### src/rtl/cube_pwl_pkg.sv
// Shared constants, FSM state type and saturation helper for the piecewise-linear cube block.
package cube_pwl_pkg;

  localparam int SEG_BITS = 4;
  localparam int NSEG     = 1 << SEG_BITS;
  localparam int NPTS     = NSEG + 1;

  typedef enum logic [1:0] {S_SQ, S_CU, S_ST, S_DONE} cube_state_t;

  // Clamp an unsigned value to the largest number representable in 'width' bits.
  function automatic logic [63:0] sat_u(input logic [63:0] value, input int unsigned width);
    logic [63:0] maxv;
    maxv = (width >= 64) ? '1 : ((64'd1 << width) - 64'd1);
    return (value > maxv) ? maxv : value;
  endfunction

endpackage

### src/rtl/cube_pwl_coef_gen.sv
// Builds the 17-point cube breakpoint table after reset: three clocks per point (square, cube, store),
// then raises cal_valid for good. Offsets C and slopes M are exposed as flat register tables.
module cube_pwl_coef_gen
  import cube_pwl_pkg::*;
#(
  parameter int DSIZE = 16
) (
  input  logic                       clock,
  input  logic                       rst_n,
  output logic                       cal_valid,
  output logic [NSEG-1:0][DSIZE-1:0] m_tab,
  output logic [NSEG-1:0][DSIZE-1:0] c_tab
);

  localparam int KW = $clog2(NPTS);

  cube_state_t         state;
  logic [KW-1:0]       k;
  logic [9:0]          sq;
  logic [14:0]         cu;
  logic [DSIZE-1:0]    p_k;
  logic [SEG_BITS-1:0] k_lo;
  logic [SEG_BITS-1:0] k_prev;

  // P_k = k^3 scaled so that k=16 lands at 2^DSIZE, which then clamps to all-ones.
  assign p_k    = DSIZE'(sat_u(64'(cu) << (DSIZE - 12), DSIZE));
  assign k_lo   = k[SEG_BITS-1:0];
  assign k_prev = SEG_BITS'(k - KW'(1));

  always_ff @(posedge clock or negedge rst_n) begin
    if (!rst_n) begin
      state     <= S_SQ;
      k         <= '0;
      sq        <= '0;
      cu        <= '0;
      cal_valid <= 1'b0;
      m_tab     <= '0;
      c_tab     <= '0;
    end else begin
      case (state)
        S_SQ: begin
          sq    <= {5'b0, k} * {5'b0, k};
          state <= S_CU;
        end
        S_CU: begin
          cu    <= 15'(sq) * 15'(k);
          state <= S_ST;
        end
        S_ST: begin
          if (k < KW'(NSEG)) c_tab[k_lo] <= p_k;
          // Slope of the segment that ends at this breakpoint; C of its start is already stored.
          if (k != '0) m_tab[k_prev] <= p_k - c_tab[k_prev];
          if (k == KW'(NSEG)) begin
            state     <= S_DONE;
            cal_valid <= 1'b1;
          end else begin
            k     <= k + KW'(1);
            state <= S_SQ;
          end
        end
        default: begin
          state     <= S_DONE;
          cal_valid <= 1'b1;
        end
      endcase
    end
  end

endmodule

### src/rtl/cube_pwl.sv
// Piecewise-linear y = x^3 over unsigned fractions, 3-stage pipeline fed by the built coefficient table.
// Define CUBE_PWL_ROUND_EN for round-half-up in the final shift; default build truncates.
module cube_pwl
  import cube_pwl_pkg::*;
#(
  parameter int DSIZE = 16
) (
  input  logic             clock,
  input  logic             rst_n,
  input  logic [DSIZE-1:0] X,
  output logic [DSIZE-1:0] Y,
  output logic             cal_valid
);

  localparam int FW = DSIZE - SEG_BITS;
  localparam int PW = DSIZE + FW;

`ifdef CUBE_PWL_ROUND_EN
  localparam logic [PW:0] RND = (PW + 1)'(1) << (FW - 1);
`else
  localparam logic [PW:0] RND = '0;
`endif

  logic [NSEG-1:0][DSIZE-1:0] m_tab;
  logic [NSEG-1:0][DSIZE-1:0] c_tab;

  cube_pwl_coef_gen #(.DSIZE(DSIZE)) u_coef (
    .clock     (clock),
    .rst_n     (rst_n),
    .cal_valid (cal_valid),
    .m_tab     (m_tab),
    .c_tab     (c_tab)
  );

  logic [SEG_BITS-1:0] seg;
  logic [FW-1:0]       frac;
  logic [1:0]          vld_pipe;
  logic [DSIZE-1:0]    s1_m, s1_c, s2_c;
  logic [FW-1:0]       s1_f;
  logic [PW-1:0]       s2_prod;
  logic [PW:0]         prod_r;
  logic [DSIZE:0]      interp;
  logic [DSIZE+1:0]    sum;
  logic [DSIZE-1:0]    y_next;

  assign seg  = X[DSIZE-1 -: SEG_BITS];
  assign frac = X[FW-1:0];

  assign prod_r = {1'b0, s2_prod} + RND;
  assign interp = (DSIZE + 1)'(prod_r >> FW);
  assign sum    = (DSIZE + 2)'(s2_c) + (DSIZE + 2)'(interp);
  // Cannot exceed full scale with a monotone table; clamp anyway so a wrap is impossible.
  assign y_next = DSIZE'(sat_u(64'(sum), DSIZE));

  always_ff @(posedge clock or negedge rst_n) begin
    if (!rst_n) begin
      vld_pipe <= '0;
      s1_m     <= '0;
      s1_c     <= '0;
      s1_f     <= '0;
      s2_prod  <= '0;
      s2_c     <= '0;
      Y        <= '0;
    end else begin
      vld_pipe <= {vld_pipe[0], cal_valid};
      if (cal_valid) begin
        s1_m <= m_tab[seg];
        s1_c <= c_tab[seg];
        s1_f <= frac;
      end else begin
        s1_m <= '0;
        s1_c <= '0;
        s1_f <= '0;
      end
      if (vld_pipe[0]) begin
        s2_prod <= PW'(s1_m) * PW'(s1_f);
        s2_c    <= s1_c;
      end else begin
        s2_prod <= '0;
        s2_c    <= '0;
      end
      Y <= vld_pipe[1] ? y_next : '0;
    end
  end

endmodule

### config.mk
export PLATFORM = ihp-sg13g2
export DESIGN_NAME = cube_pwl
export DESIGN_NICKNAME = d
export VERILOG_FILES = /design/src/rtl/cube_pwl_pkg.sv /design/src/rtl/cube_pwl_coef_gen.sv /design/src/rtl/cube_pwl.sv
export SDC_FILE = /design/constraint.sdc
export NUM_CORES = 2
export LEC_CHECK = 0
export ABC_AREA = 1
export BUFFER_PORTS_ARGS = -buffer_cell sg13g2_buf_2
export CORE_ASPECT_RATIO = 2
export CORE_MARGIN = 20
export CORE_UTILIZATION = 60
export DETAILED_ROUTE_END_ITERATION = 10
export HOLD_SLACK_MARGIN = 0.05
export PLACE_DENSITY = 0.79
export SYNTH_ARGS = -nofsm -noshare
export SYNTH_HDL_FRONTEND = slang
export SYNTH_SLANG_ARGS = --single-unit
### constraint.sdc
create_clock -name clock -period 7.2 [get_ports clock]
set_input_delay 0.36 -clock clock [delete_from_list [all_inputs] [get_ports clock]]
set_output_delay 0.36 -clock clock [all_outputs]
set_load 0.03 [all_outputs]
After elaboration in Yosys (flattened, before gate mapping)
Cells that the tools add are included.
- bits of input ports: 18
- logic and storage cells: 98
- output and inout port bits: 17
- flip-flop bits (word level): 651
- bitwise logic cells: 2
- $add $sub $neg: 4
- $mul: 3
- reductions and logical operators: 9
- multiplexer cells: 24
- order comparisons: 8
- eq/ne operators: 4
- operators with widths (cell ; number):
    256-bit bitwise mux ; 2
    16-bit binary-select mux with 4-bit select ; 3
    16-bit two-way mux ; 11
    16-bit demux with 4-bit select ; 2
    16-bit by 12-bit multiplier with 28-bit output ; 1
    28-bit two-way mux ; 1
    19-bit by 16-bit greater-than comparator with 1-bit output (second input constant) ; 1
    16-bit by 16-bit adder with 17-bit output ; 1
    17-bit by 16-bit greater-than comparator with 1-bit output (second input constant) ; 1
    16-bit subtractor ; 1
    4-bit by 5-bit less-than comparator with 1-bit output (second input constant) ; 3
    10-bit by 5-bit multiplier with 15-bit output ; 1
    12-bit two-way mux ; 1
    5-bit by 5-bit multiplier with 10-bit output ; 1
    4-bit by 1-bit >= comparator with 1-bit output (second input constant) ; 2
    2-bit AND reduction ; 4
    2-bit one-hot mux with 3 select lines ; 1
    5-bit by 1-bit adder with 5-bit output (second input constant) ; 1
    5-bit equality test (second input constant) ; 1
    5-bit less-than comparator (second input constant) ; 1
    5-bit nonzero test ; 1
    4-bit by 1-bit subtractor with 4-bit output (second input constant) ; 1
    2-bit by 1-bit equality test with 1-bit output (second input constant) ; 1
    2-bit equality test (second input constant) ; 1
    8 further kinds ; 10

Depth between registers and ports, before layout
- depth after elaboration: 6
- gate-level depth with buffers: 41
- gate-level depth less buffers: 40

Cells and area by module
From an unflattened synthesis, not the netlist that was laid out.
- cell total of the unflattened synthesis: 5066
- area, all modules: 68059.1 um^2
- by module, submodules not included (module ; cells an instance ; times used ; area an instance (um^2) ; seq. area each (um^2)):
    cube_pwl_coef_gen ; 2366 ; 1 ; 39740.8 ; 22730.8
    cube_pwl ; 2700 ; 1 ; 28318.3 ; 4604.9

Least setup slack after synthesis
OpenSTA, ideal clock, no wires.
- kind: register to register
- start point: register s1_m[3]
- end point: register s2_prod[26]
- data required time: 7.080 ns
- library setup time: 0.120 ns
- path slack: 4.344 ns
- stages on the path, launching flop included: 33
- data arrival time: 2.736 ns
- buffers on the path: 3
- clock period less this slack: 2.856 ns
- cell sequence: dfrbpq_1 -> buf_16 -> buf_16 -> nand2_2 -> xnor2_1 -> xnor2_1 -> xor2_1 -> xnor2_1 -> xnor2_1 -> xnor2_1 -> xnor2_1 -> xnor2_1 -> xnor2_1 -> xnor2_1 -> inv_1 -> nand2b_2 -> and2_1 -> buf_2 -> nand4_1 -> nand2_2 -> nand2_2 -> nand2_2 -> nand3_1 -> nand2_2 -> nand2_2 -> nand2_2 -> nand2_2 -> nand2_2 -> nand2_2 -> nand2_2 -> nand2_1 -> nand2_1 -> nor2b_2
- word-level cells in the longest chain between the ends: 2
- ends and longest elaborated chain (item ; RTL line ; text):
    from (decl) ; cube_pwl.sv:38 ; logic [DSIZE-1:0] s1_m, s1_c, s2_c;
    from (signal assigned) ; cube_pwl.sv:67 ; s1_m <= m_tab[seg];
    16-bit by 12-bit multiplier with 28-bit output ; cube_pwl.sv:76 ; s2_prod <= PW'(s1_m) * PW'(s1_f);
    28-bit two-way mux ; cube_pwl.sv:75 ; if (vld_pipe[0]) begin
    to (signal assigned) ; cube_pwl.sv:76 ;
    to (decl) ; cube_pwl.sv:40 ; logic [PW-1:0] s2_prod;
Every way passes these cells.
A chain may end at the register's enable or synchronous reset.

Final worst setup path
- start point: register u_coef.k[0]
- end point: register u_coef.m_tab[207] (netlist name)
- word-level cells in the longest chain between the ends: 6
- elaborated cells between the ends (all ways): 12
- classes of those cells: add/sub (2); order compare (2); mux (5); reduce/logical (3)
- ends and longest elaborated chain (item ; RTL line ; text):
    from (decl) ; cube_pwl_coef_gen.sv:18 ; logic [KW-1:0] k;
    from (signal assigned) ; cube_pwl_coef_gen.sv:57 ; k <= k + KW'(1);
    branches (longest 6 deep; another with 16-bit subtractor) ; -- ;
    to (signal, indexed assignment) ; cube_pwl_coef_gen.sv:52 ; if (k != '0) m_tab[k_prev] <= p_k - c_tab[k_prev];
    to (decl) ; cube_pwl_coef_gen.sv:11 ; output logic [NSEG-1:0][DSIZE-1:0] m_tab,
Parallel ways; which one is timed is not known. The select of a mux whose other input is x is not followed.

==> flow_summary.toml <==
[logic_synthesis]
synthCells = 4707
synth_top_area_cell = "dfrbpq_1"
syn_nets = 4725
ys_ff_latch = 551
synth_seq_area_share_pct = 42.5
synth.top_cell.area_share_pct = 42.5
synth_area_per_cell_um2 = 13.5
ys_warn_count = 1
yosysUniqueCellTypes = 33
synth_area_mm2 = 0.0635
synthTopCellsByArea = "dfrbpq_1, a21oi_1, nand2_1, o21ai_1, nor2_1"

[sta]
fin_crit_sh_pct = 61.0
hold_viol_final = 0
finClkSkew_ns = 0.0110
rsz0062_at_grt = "no"
worst_slew_pin_slew_ns = 0.868
fin_crit_ns = 4.39
fmax_ghz = 0.228
slew_viol_final = 0
setup_violations = 0
maxSlewHeadroom_pct = 65.4
drv_fanout = 1
tns_ns = 0

[pwr]
p_total_mw = 7.12
powerDensity_mw_per_mm2 = 104
leakage_nw = 2660
vdd_drop_max_uv = 4530

[final_layout]
drive_above_1_share_pct = 4.09
fillers = 5357
diodes = 0
fin_nets = 4950
final_common_cell = "nand2_1"
final_cell_mix = "nand2_1, a21oi_1, dfrbpq_1"
post-route-util_pct = 65.2
syn_to_final_growth_pct = 7.82

[global_route]
grt_pass1_vias = 30502
grt_max_degree = 17
grt-busiest-layer = "Metal2"
grt_usage_pct = 14.1
grt_pass1_wl_um = 222000
use_metal3_pct = 16.3
grtUsagemetal4_pct = 2.77
antenna_found_initial = 2
grt.overflow.total = 0
metal2_usage_pct = 40.2

[floorplanning]
floorplan.initialDensity_pct = 60.4
fp-row-count = 121
coreArea_mm2 = 0.105
die_w_um = 270
tap_cells = 0
die_area_mm2 = 0.135
ioPinCount = 35
die_y_um = 500

[placed_design]
gp_congestion = 0.601
portBuffers = 34
dpl.hpwl_um = 117000

[min_path]
hold_path_depth = 3
hp-class = "input port to register"

[critical_path]
crit_fanout = 8
endpoint_kind = "register"
crit_type = "register to register"
critPathSlowestCell = "nor2b_1"
r2r_setup_slack_ns = 2.81
ff2ff_path_depth = 31
critPathLaunch = "u_coef.k[0]"
crit_path_end = "u_coef.m_tab[207]"
reg2reg_to = "u_coef.m_tab[207]"
crit_arrival_ns = 4.57
critPathMaxStageDelay_ns = 0.44
crit_required_ns = 7.38
critPathLaunchType = "register"
cpMostUsedCell = "nand2_1"
r2r_start = "u_coef.k[0]"

[drt]
dr.pass1.iters = 5
antenna_left = 0
wl_per_cell_um = 29.9
drt-total-wl_um = 148000
drt_iter0_drc = 3057
num_vias = 33917
routed_via_density = 6.86
drc_errors = 0

[clocking]
cts_resized = 0
cts_hold_buf = 0
cts-htree-levels = 4
cts_inserted_buffers = 86
cts.reportedPaths.clkPinSlew_ns = 0.03
root_buffer = "buf_16"
postCtsSetupBuffers = 0
cts_buffer_depth = 3
worstSkewPairLatency_ns = 0.33
cts_tree = "built"
clkSinkCount = 551

[job]
maxCapViolations = 0

[status]
status = "finished, violations left"
violations = "fanout limit"
## layout make-up
type / count / area (um^2) / share of cell area [%]
Inverter: 452 / 2470 / 3.61
Multi-Input combinational cell: 3347 / 31000 / 45.2
Clock inverter: 1 / 5.44 / 0.00794
Timing Repair Buffer: 494 / 3650 / 5.32
Clock buffer: 97 / 4400 / 6.42
Sequential cell: 551 / 27000 / 39.4
## logic make-up after synthesis
logic type      after synthesis  synth area share (%)
compound gates             1146                  17.0
xor+xnor                    349                  7.97
buf+inv                     809                  8.75
flops                       551                  42.5
mux                          18                 0.514
simple gates               1834                  23.3
## per-stage QoR
stage          instance area, um^2  setup WS (ns)  hold WS (ns)  std cells
5_1_grt                      68500           2.43         0.104       4942
3_5_place_dp                 64100           3.00         0.247       4844
3_3_place_gp                 64100           3.09         0.243       4844
2_1_floorplan                63500           4.34         0.191       4707
6_report                     68500           2.81         0.180       4942
4_1_cts                      68500           2.91         0.116       4942
## report_power, final
group | switching, mW | internal, mW
registers | 0 | 4.03
clock network | 0.956 | 1.95
logic | 0.131 | 0.0455
total | 1.09 | 6.03
## worst min path at each step
| stage | start | slack, ns | to |
|---|---|---|---|
| after CTS | X[7] | 0.12 | s1_f[7] |
| after global placement | s1_c[13] | 0.24 | s2_c[13] |
| final | X[11] | 0.18 | s1_f[11] |
| after floorplan | vld_pipe[0] | 0.19 | vld_pipe[1] |
| after global routing | X[10] | 0.10 | s1_f[10] |
| after detailed placement | s1_c[15] | 0.25 | s2_c[15] |
## flip-flops by register name, summed over array words and instances, names as in the netlist
| signal | cells |
|---|---|
| Y | 16 |
| s1_c | 13 |
| u_coef.cal_valid | 1 |
| s2_c | 13 |
| u_coef.c_tab | 208 |
| u_coef.sq | 9 |
| vld_pipe | 2 |
| s2_prod | 16 |
| u_coef.state | 2 |
| u_coef.m_tab | 224 |
| u_coef.k | 5 |
| s1_f | 12 |
| s1_m | 15 |
| u_coef.cu | 15 |
## cells in the mapped netlist, drive strengths merged
cell and count:
nand2 733, a21oi 575, dfrbpq 551, inv 452, nor2 440, o21ai 411, buf 357, nand3 323
xnor2 216, nand2b 169, xor2 133, a22oi 116, nor2b 75, and2 38, a21o 26, nor3 26
a221oi 18, mux2 18, nand4 11, or2 8, nand3b 5, and3 4, nor4 2
## metal layers
layer   up-vias  wire length, um
Metal5        -              404
Metal4       61            20900
Metal3     2195            48900
Metal2    15498            77700
Metal1    16163                -
## critical path, delay by kind of cell, from the launching register on
kind	cells	cell delay [ns]
and+or+nand+nor	16	1.77
DFF	1	0.18
buffers and inverters	9	1.55
AOI/OAI and AO/OA	5	0.58
xor gates and xnor gates	1	0.17
Power figures use the tool's default switching activity.
